[src/rtl/mesh_pkg.sv]
// Shared definitions for mesh terminal sinks:
// packet header layout, sink FSM states, destination match.
package mesh_pkg;

  // Header field positions, counted down from the packet MSB
  localparam int NXT_JUMP_MSB = 0;
  localparam int DST_ROW_MSB  = 8;
  localparam int DST_COL_MSB  = 12;

  localparam logic [7:0] BDCST = 8'hFF;

  typedef enum logic [1:0] {
    IDLE = 2'd0,
    POP  = 2'd1,
    GAP  = 2'd2
  } sink_state_t;

  // dst is {dst_row, dst_col}; broadcast packets are always ours
  function automatic logic dst_match(
    input logic [7:0] dst,
    input logic [3:0] row,
    input logic [3:0] col,
    input logic [7:0] bc
  );
    return (dst == {row, col}) || (dst == bc);
  endfunction

endpackage

[src/rtl/sink_fifo.sv]
// Show-ahead FIFO buffering accepted packets for the consumer.
// Flags are derived from the occupancy register.
module sink_fifo #(
  parameter int W     = 40,
  parameter int DEPTH = 4
) (
  input  logic                       clk,
  input  logic                       reset,
  input  logic                       push,
  input  logic [W-1:0]               din,
  input  logic                       pop,
  output logic [W-1:0]               dout,
  output logic [$clog2(DEPTH):0]     count,
  output logic                       full,
  output logic                       empty
);

  localparam int PW = $clog2(DEPTH);
  localparam int CW = PW + 1;

  logic [W-1:0]  mem [DEPTH];
  logic [PW-1:0] wr_ptr;
  logic [PW-1:0] rd_ptr;
  logic          do_push;
  logic          do_pop;

  assign empty   = (count == '0);
  assign full    = (count == CW'(DEPTH));
  assign do_pop  = pop && !empty;
  assign do_push = push && (!full || do_pop);
  assign dout    = empty ? '0 : mem[rd_ptr];

  always_ff @(posedge clk) begin
    if (do_push) begin
      mem[wr_ptr] <= din;
    end
  end

  always_ff @(posedge clk or posedge reset) begin
    if (reset) begin
      wr_ptr <= '0;
      rd_ptr <= '0;
      count  <= '0;
    end else begin
      if (do_push) begin
        wr_ptr <= wr_ptr + 1'b1;
      end
      if (do_pop) begin
        rd_ptr <= rd_ptr + 1'b1;
      end
      unique case ({do_push, do_pop})
        2'b10:   count <= count + 1'b1;
        2'b01:   count <= count - 1'b1;
        default: count <= count;
      endcase
    end
  end

endmodule

[src/rtl/mesh_term_sink.sv]
// Consumer for one mesh terminal: paced pop FSM, local buffer,
// receive statistics and misroute detection.
module mesh_term_sink
  import mesh_pkg::*;
#(
  parameter int         pckg_sz    = 40,
  parameter int         fifo_depth = 4,
  parameter int         ROW_ID     = 1,
  parameter int         COL_ID     = 1,
  parameter logic [7:0] bdcst      = BDCST,
  parameter int         CNT_W      = 16
) (
  input  logic                          clk,
  input  logic                          reset,
  input  logic                          pndng,
  input  logic [pckg_sz-1:0]            data_out,
  output logic                          pop,
  input  logic                          rd_en,
  output logic [pckg_sz-1:0]            rd_data,
  output logic                          empty,
  output logic                          full,
  output logic [$clog2(fifo_depth):0]   count,
  output logic [CNT_W-1:0]              rx_count,
  output logic [CNT_W-1:0]              misroute_count,
  output logic                          misroute
);

  sink_state_t state_q;
  sink_state_t state_d;
  logic        wr;
  logic        own;
  logic [7:0]  dst;

  always_ff @(posedge clk or posedge reset) begin
    if (reset) begin
      state_q <= IDLE;
    end else begin
      state_q <= state_d;
    end
  end

  // GAP gives the mesh a cycle to retire its head before re-sampling pndng
  always_comb begin
    state_d = state_q;
    unique case (state_q)
      IDLE:    state_d = (pndng && !full) ? POP : IDLE;
      POP:     state_d = GAP;
      GAP:     state_d = IDLE;
      default: state_d = IDLE;
    endcase
  end

  assign pop = (state_q == POP);
  assign wr  = pop;
  assign dst = data_out[pckg_sz-1-DST_ROW_MSB -: 8];
  assign own = dst_match(dst, 4'(ROW_ID), 4'(COL_ID), bdcst);

  always_ff @(posedge clk or posedge reset) begin
    if (reset) begin
      rx_count       <= '0;
      misroute_count <= '0;
      misroute       <= 1'b0;
    end else if (wr) begin
      if (rx_count != '1) begin
        rx_count <= rx_count + 1'b1;
      end
      if (!own) begin
        misroute <= 1'b1;
        if (misroute_count != '1) begin
          misroute_count <= misroute_count + 1'b1;
        end
      end
    end
  end

  sink_fifo #(
    .W     (pckg_sz),
    .DEPTH (fifo_depth)
  ) u_fifo (
    .clk   (clk),
    .reset (reset),
    .push  (wr),
    .din   (data_out),
    .pop   (rd_en),
    .dout  (rd_data),
    .count (count),
    .full  (full),
    .empty (empty)
  );

endmodule

[config.mk]
export PLATFORM = ihp-sg13g2
export DESIGN_NAME = mesh_term_sink
export DESIGN_NICKNAME = d
export VERILOG_FILES = /design/src/rtl/mesh_pkg.sv /design/src/rtl/sink_fifo.sv /design/src/rtl/mesh_term_sink.sv
export SDC_FILE = /design/constraint.sdc
export NUM_CORES = 1
export LEC_CHECK = 0
export BUFFER_PORTS_ARGS = -buffer_cell sg13g2_buf_1
export CAP_MARGIN = 20
export CORE_AREA = 25 25 208 211
export DETAILED_ROUTE_END_ITERATION = 10
export DIE_AREA = 0 0 233 236
export PLACE_DENSITY = 0.73
export SYNTH_ARGS = -nofsm -noshare
export SYNTH_HDL_FRONTEND = slang
export SYNTH_SLANG_ARGS = --single-unit
[constraint.sdc]
create_clock -name clk -period 3.6 [get_ports clk]
set_input_delay 0.18 -clock clk [delete_from_list [all_inputs] [get_ports clk]]
set_output_delay 0.18 -clock clk [all_outputs]
set_load 0.1 [all_outputs]
; Yosys cells after proc, flatten, opt, wreduce, memory -nomap -nowiden
; Memories as Yosys holds them, arrays and structs flattened.
; Cells that the tools add are included.
[op_classes]
n_addsub = 6
mux = 6
n_reduce_logical = 13
eq_ne = 8
bitwise_logic = 1
[op_table]
columns = op, count
row1 = two-way mux 40 bit, 1
row2 = "adder 16 x 1 -> 16 bit, second input constant", 2
row3 = "!= test 16 bit, second input constant", 2
row4 = "equality test 8 x 5 -> 1 bit, second input constant", 1
row5 = "equality test 8 bit, second input constant", 1
row6 = one-hot mux 3 bit (2 select lines), 1
row7 = "adder 2 x 1 -> 2 bit, second input constant", 2
row8 = "equality test 2 x 1 -> 1 bit, second input constant", 2
row9 = one-hot mux 2 bit (2 select lines), 1
row10 = AND reduction 2 bit, 2
row11 = "adder 3 x 1 -> 3 bit, second input constant", 1
row12 = "equality test 3 bit, second input constant", 1
row13 = logical AND 1 bit, 3
row14 = zero test 3 bit, 1
row15 = two-way mux 1 bit, 3
row16 = AND reduction 3 bit, 1
row17 = "subtractor 3 x 1 -> 3 bit, second input constant", 1
row18 = "equality test 2 bit, second input constant", 1
row19 = zero test 1 bit, 2
row20 = zero test 2 bit, 1
row21 = logical OR 1 bit, 2
row22 = nonzero test 2 bit, 1
row23 = inverter 1 bit, 1
[word_totals]
out_inout_bits = 79
mem_count = 1
regBits = 42
inputBits = 44
ramBits = 160
[mem_list]
columns = name, words, word_bits, read_ports, rd_clocked_by_memory_dff, write_ports, line_no
row1 = u_fifo.mem, 4, 40, 1, 0, 1, sink_fifo.sv:21  ; logic [W-1:0] mem [DEPTH];

; Logic depth before layout (Yosys ltp)
; Gate-level depths: netlist of the first run.
[depth]
word_depth = 7
mapped_depth = 9
ltp_nobuf = 6

; Hierarchy
; Synthesis of the first run repeated with hierarchy kept, for this count alone.
[unflattened]
hier_cells = 643
hier_area_um2 = 17463.6
[modules_own_cells]
columns = module, cells_each, instances, area_each_um2
row1 = sink_fifo, 487, 1, 14429.9
row2 = mesh_term_sink, 156, 1, 3033.7

; Least setup slack after synthesis of the first run
; OpenSTA, ideal clock, no wires.
[synth_path]
path_type = reg2out
from = register u_fifo.count[2]
to = output port rd_data[30]
required_ps = 3420
path_stages_with_launch = 6
path_slack_ps = 1464
path_buffers = 3
t_arrival_ps = 1956
path_cell_list = dfrbpq_1 buf_1 nor3_1 buf_1 buf_1 nor2b_1
[synth_between]
elab_chain_len = 2
[synth_lines]
columns = item, line_no
row1 = "start, declared", sink_fifo.sv:13  ; output logic [$clog2(DEPTH):0] count,
row2 = "start signal, assigned", sink_fifo.sv:52  ; 2'b10: count <= count + 1'b1;
row3 = "start signal, assigned", sink_fifo.sv:53  ; 2'b01: count <= count - 1'b1;
row4 = "start signal, assigned", sink_fifo.sv:54  ; default: count <= count;
row5 = zero test 3 bit, sink_fifo.sv:27  ; assign empty = (count == '0);
row6 = named net empty, mesh_term_sink.sv:20  ; output logic empty,
row7 = two-way mux 40 bit, sink_fifo.sv:31  ; assign dout = empty ? '0 : mem[rd_ptr];
row8 = "end, declared", mesh_term_sink.sv:19  ; output logic [pckg_sz-1:0] rd_data,
; The timed path passes the listed nets, and every way through them passes these cells.

; Worst setup path in the final report of the first run
[layout_path]
from = register u_fifo.rd_ptr[0]
to = output port rd_data[9]
[layout_between]
elab_chain_len = 2
[layout_lines]
columns = item, line_no
row1 = "start, declared", sink_fifo.sv:23  ; logic [PW-1:0] rd_ptr;
row2 = "start signal, assigned", sink_fifo.sv:49  ; rd_ptr <= rd_ptr + 1'b1;
row3 = memory read (4 x 40 bit), -
row4 = two-way mux 40 bit, sink_fifo.sv:31
; No other way between the ends.

==> results of run 1 <==
[power by group]
part / switching (mW) / total [mW] / internal, mW
Sequential: 0.372 / 4.76 / 4.38
Clock: 0.641 / 1.91 / 1.26
Combinational: 1.84 / 3.24 / 1.39
[synthesized netlist by cell type (12+ instances only)]
cell type,count,area share
nor2b_1,43,0.023
buf_1,24,0.010
mux2_1,166,0.18
dfrbpq_1,202,0.59
xnor2_1,19,0.016
a21oi_1,12,0.0065
buf_2,27,0.015
mux4_1,40,0.090
nand2_1,12,0.0052
nand3_1,14,0.0075
nand4_1,17,0.011
[metrics by stage]
step	util	power (mW)	area, um^2
after global routing	0.610	10.3	20200
after floorplan	-	7.46	18000
after CTS	0.610	9.97	20200
after detailed placement	0.566	8.05	18700
final	0.610	9.90	20200
after global placement	0.566	8.02	18700
[sequential cells by signal, indices dropped and copies added (netlist names)]
| register | flops |
|---|---|
| u_fifo.mem | 160 |
| misroute_count | 16 |
| rx_count | 16 |
| u_fifo.count | 3 |
| state_q | 2 |
| u_fifo.rd_ptr | 2 |
| u_fifo.wr_ptr | 2 |
| misroute | 1 |
[metal layers]
metal,vias to the layer above,GRT usage,share of wire
Metal5,-,0,0
Metal1,3016,-,-
Metal4,0,0,0.0027
Metal2,2416,0.156,0.51
Metal3,26,0.118,0.49
[layout make-up]
cell class                      instances  area, um^2
Timing Repair Buffer                  175        1270
Multi-Input combinational cell        383        6350
Sequential cell                       202        9900
Clock buffer                           34        1430
Fill cell                            1586       12900
Inverter                               11        61.7
Tie cell                              160        1160
[worst max-delay path: cells and delay by family, from the launching register on]
kind                   cells  cell delay, ns
buffers and inverters      3            0.98
DFF                        1            0.27
muxes                      1            0.28
and+or+nand+nor            1            0.10
[cell families after synthesis]
group | count (synthesis)
mux | 206
buf+inv | 69
flops | 202
xor+xnor | 21
simple gates | 136
other cells | 1
compound gates | 20
[worst max-delay path by stage]
stage	slack, ns	end	from	cells after the start
floorplan	1.46	rd_data[30]	u_fifo.count[2]$_DFFE_PP0P_	5
global placement	1.74	u_fifo.mem[3][11]$_DFFE_PP_	state_q[1]$_DFF_PP0_	6
detailed placement	1.72	u_fifo.mem[1][11]$_DFFE_PP_	u_fifo.count[0]$_DFFE_PP0P_	8
CTS	1.43	rd_data[16]	u_fifo.rd_ptr[0]$_DFFE_PP0P_	5
global route	1.32	rd_data[9]	u_fifo.rd_ptr[0]$_DFFE_PP0P_	5
finish	1.49	rd_data[9]	u_fifo.rd_ptr[0]$_DFFE_PP0P_	5
==> flow_summary.ini, run 1 <==
[setup_path]
r2r-end = u_fifo.mem[1][11]$_DFFE_PP_
ff2ff_path_depth = 8
critPathKind = reg2out
crit_chain = buf_2 > buf_1 > mux4_1 > nor2b_1 > buf_1
worstPathRequired_ns = 3.42
crit_arrival_ns = 1.93
start_kind = flip-flop
slowest_delay_ns = 0.38
end_kind = primary output
r2r_slack_ns = 1.73
cp_slowest_cell = buf_1
r2r-start = u_fifo.count[0]$_DFFE_PP0P_
critPathMostFrequentCell = buf_1
cp_max_fo = 8

[timing]
finalMaxSlewViolations = 0
fmax_ghz = 0.474
fin_tns_setup_ns = 0
maxSlewHeadroom = 0.766
rsz0062_at_grt = no
drv_fanout = 0
hold_ws_ns = 0.0313
skew_ns = 0.00946
fin_crit_ns = 2.11
fin_crit_sh = 0.587
tightest_slew_ns = 0.585
fin_ws_ns = 1.49
setup_violations = 0
hold_viol = 0

[synthesis]
synth_area_um2 = 16900
synth_flop_cell = dfrbpq_1
syn_inst = 655
synthXorXnorAreaFrac = 0.0181
synth-compound-area-share = 0.0111
yosys.area_share.simple = 0.0783
yosysWarningCount = 1
ys_ff_latch = 202
ys_types = 29
synth_comb_area_leader = multiplexers
synth.mux.area_fraction = 0.269
yosysSeqAreaShare = 0.587
postSynthAreaPerCell_um2 = 25.7

[routing]
metal4WireLength_um = 74
vias = 5458
metal2Wirelength_um = 14100
drc = 0
ant_nets = 0
detail_route.first_pass.iterations = 4
wl_metal3_um = 13500
wl_um = 27800
viasPerCell = 5.66
drt-initial-drc-count = 174
wire_per_inst_um = 28.8

[clock_tree]
cts_buffer_depth = 3
cts_root_buf = buf_8
cts_buffers = 31
htreeDepth = 2
cts_hold_buf = 0
clkTransAtPathRegs_ns = 0.03
cts_tree = built
postCtsSetupBuffers = 0
cts_resized = 0
cts_sinks = 202
clkLatencyLatePin_ns = 0.30

[cells_and_area]
layout-drive-gt1-share = 0.0394
finalNonFillerCells = 965
fin_nets = 1008
num_antenna_cells = 0
area_growth_pct = 19.6
mostFrequentLayoutCells = dfrbpq_1, buf_1, mux2_1
layout_commonest_cell = dfrbpq_1

[floorplan]
boundaryPins = 123
taps = 0
rows = 48
core_um2 = 33100
die_w_um = 233
die_h_um = 236
die_area_um2 = 55000
initial_core_util = 0.509

[pwr]
power.leakage_nw = 949
p_per_area_nw_per_um2 = 491
vdd_drop_max_mv = 4.75

[place]
dp.cells = 931
place.detailed.hpwl_um = 21300
numPortBuffers = 122
place_congestion = 0.534
place_ws_ns = 1.72

[global_routing]
grt.total_usage = 0.0676
grt_overflow = 0
grt_max_degree = 9
grt_pass1_vias = 6187
grt_pass1_wl_um = 43300
grt_antenna_before_repair = 0

[run]
drv_cap = 0

[worst_hold_path]
hold_path.startpoint = pndng
hold_path_class = in2reg
min_path_cells = 3
hold_end = state_q[0]$_DFF_PP0_

[outcome]
status = finished clean
(Power assumes the default switching activity.)
==> inputs of run 2 (changes only) <==
==> constraint.sdc (replaced) <==
create_clock -name clk -period 2.14 [get_ports clk]
set_input_delay 0.107 -clock clk [delete_from_list [all_inputs] [get_ports clk]]
set_output_delay 0.107 -clock clk [all_outputs]
set_load 0.1 [all_outputs]
==> flow_summary.ini, run 2 (synthesis gave the netlist of run 1 again) <==
[routing]
viasPerCell = 5.64
wire_per_inst_um = 29.3
vias = 5514
drc = 0
ant_nets = 0
wl_um = 28700
detail_route.first_pass.iterations = 4
drt-initial-drc-count = 232

[timing]
hold_viol = 0
skew_ns = 0.00597
drv_fanout = 0
fin_tns_setup_ns = 0
finalMaxSlewViolations = 0
fmax_ghz = 0.540
setup_violations = 0
rsz0062_at_grt = no
maxSlewHeadroom = 0.744
fin_crit_sh = 0.865
tightest_slew_ns = 0.642
fin_crit_ns = 1.85

[place]
place_area_um2 = 18900
place_congestion = 0.539
numPortBuffers = 122
place.detailed.hpwl_um = 21800

[setup_path]
r2r-start = state_q[1]$_DFF_PP0_
critPathKind = reg2out
cp_slowest_cell = buf_1
end_kind = primary output
start_kind = flip-flop
worstPathRequired_ns = 2.03
r2r_slack_ns = 0.54
slowest_delay_ns = 0.36
r2r-end = misroute_count[6]$_DFFE_PP0P_
crit_chain = buf_1 > buf_4 > mux4_1 > nor2b_1 > buf_1
ff2ff_path_depth = 5
critPathMostFrequentCell = buf_1
crit_arrival_ns = 1.74
cp_max_fo = 8

[floorplan]
rows = 48
initial_core_util = 0.509
die_area_um2 = 55000
die_w_um = 233
die_h_um = 236
core_um2 = 33100
taps = 0
boundaryPins = 123

[worst_hold_path]
hold_path_class = in2reg
min_path_cells = 2
hold_path.startpoint = data_out[14]
hold_end = u_fifo.mem[2][14]$_DFFE_PP_

[global_routing]
grt_overflow = 0
globalRoutemetal4Util = 0
metal3_usage = 0.119
grt_antenna_before_repair = 0
gr-usage-metal2 = 0.163
grt_max_degree = 9
top_usage_layer = Metal2
grt_pass1_wl_um = 44300
grt.total_usage = 0.0693
grt_pass1_vias = 6225

[pwr]
vdd_drop_max_mv = 8.73
power.leakage_nw = 935
power_mw = 16.8
p_per_area_nw_per_um2 = 823

[clock_tree]
cts_sinks = 202
cts_buffer_depth = 3
htreeDepth = 2
cts_tree = built
clkLatencyLatePin_ns = 0.30
postCtsSetupBuffers = 0
cts_root_buf = buf_8
clkTransAtPathRegs_ns = 0.03
cts_resized = 0
cts_buffers = 31

[cells_and_area]
largest_reg_flops = 160
area_growth_pct = 20.7
top_regs = u_fifo.mem (160), misroute_count (16), rx_count (16)
seq_area_um2 = 9900
fillCellCount = 1595
layout-drive-gt1-share = 0.0757
mostFrequentLayoutCells = dfrbpq_1, mux2_1, tiehi
fin_nets = 1020
num_antenna_cells = 0
layout_commonest_cell = dfrbpq_1
multi_input_area_um2 = 6350
fin_area_um2 = 20400
regMostFlops = u_fifo.mem

[outcome]
status = finished clean

[run]
drv_cap = 0
## run 2: cell count changes in the layout (fill, tap and decap cells not counted), sizes merged
cell and change:
buf +11, dlygate4sd3 +1
## run 2: worst max path at each step
stage,start,to,slack [ns],cells past startpoint
after floorplan,u_fifo.count[2]$_DFFE_PP0P_,rd_data[30],0.08,5
after global placement,state_q[1]$_DFF_PP0_,u_fifo.mem[3][23]$_DFFE_PP_,0.56,6
after detailed placement,state_q[1]$_DFF_PP0_,u_fifo.mem[3][1]$_DFFE_PP_,0.54,6
after CTS,u_fifo.rd_ptr[0]$_DFFE_PP0P_,rd_data[9],0.26,5
after global routing,u_fifo.count[2]$_DFFE_PP0P_,rd_data[10],0.17,5
final,u_fifo.rd_ptr[0]$_DFFE_PP0P_,rd_data[9],0.29,5
## run 2: routing by layer
metal / share of wire / wire (um)
Metal3: 0.48 / 13800
Metal2: 0.51 / 14800
Metal5: 0 / 0
Metal4: 0.0045 / 128
## run 2: cell type report
type                       count  share of cell area
timing repair buffer         187              0.0715
clock buffer                  34              0.0704
multi-input combinational    383               0.312
tie                          160              0.0570
inverter                      11             0.00303
sequential                   202               0.486
## run 2: through the flow
step	std cells	setup slack, ns	hold slack [ns]	util
global route	977	0.172	0.0182	0.615
finish	977	0.289	0.0376	0.615
CTS	977	0.260	0.0188	0.615
floorplan	814	0.0774	0.196	-
detailed placement	942	0.536	0.254	0.571
global placement	942	0.556	0.248	0.571
## run 2: power by group
| group | total, mW | switching [mW] | internal (mW) |
|---|---|---|---|
| sequential | 8.01 | 0.641 | 7.37 |
| clock | 3.20 | 1.07 | 2.13 |
| combinational | 5.54 | 3.11 | 2.43 |
| total | 16.8 | 4.83 | 11.9 |
## run 2: worst max-delay path, delay by kind of cell (launching register included)
family	cells	cell delay (ns)
multiplexers	1	0.18
buffers and inverters	3	0.85
AND/OR/NAND/NOR	1	0.11
flip-flops	1	0.30
## run 2: timing repair
item                       4_1_cts  5_1_grt
hold buffers                     1        0
setup endpoints to repair        0        0
hold endpoints to repair         1        0
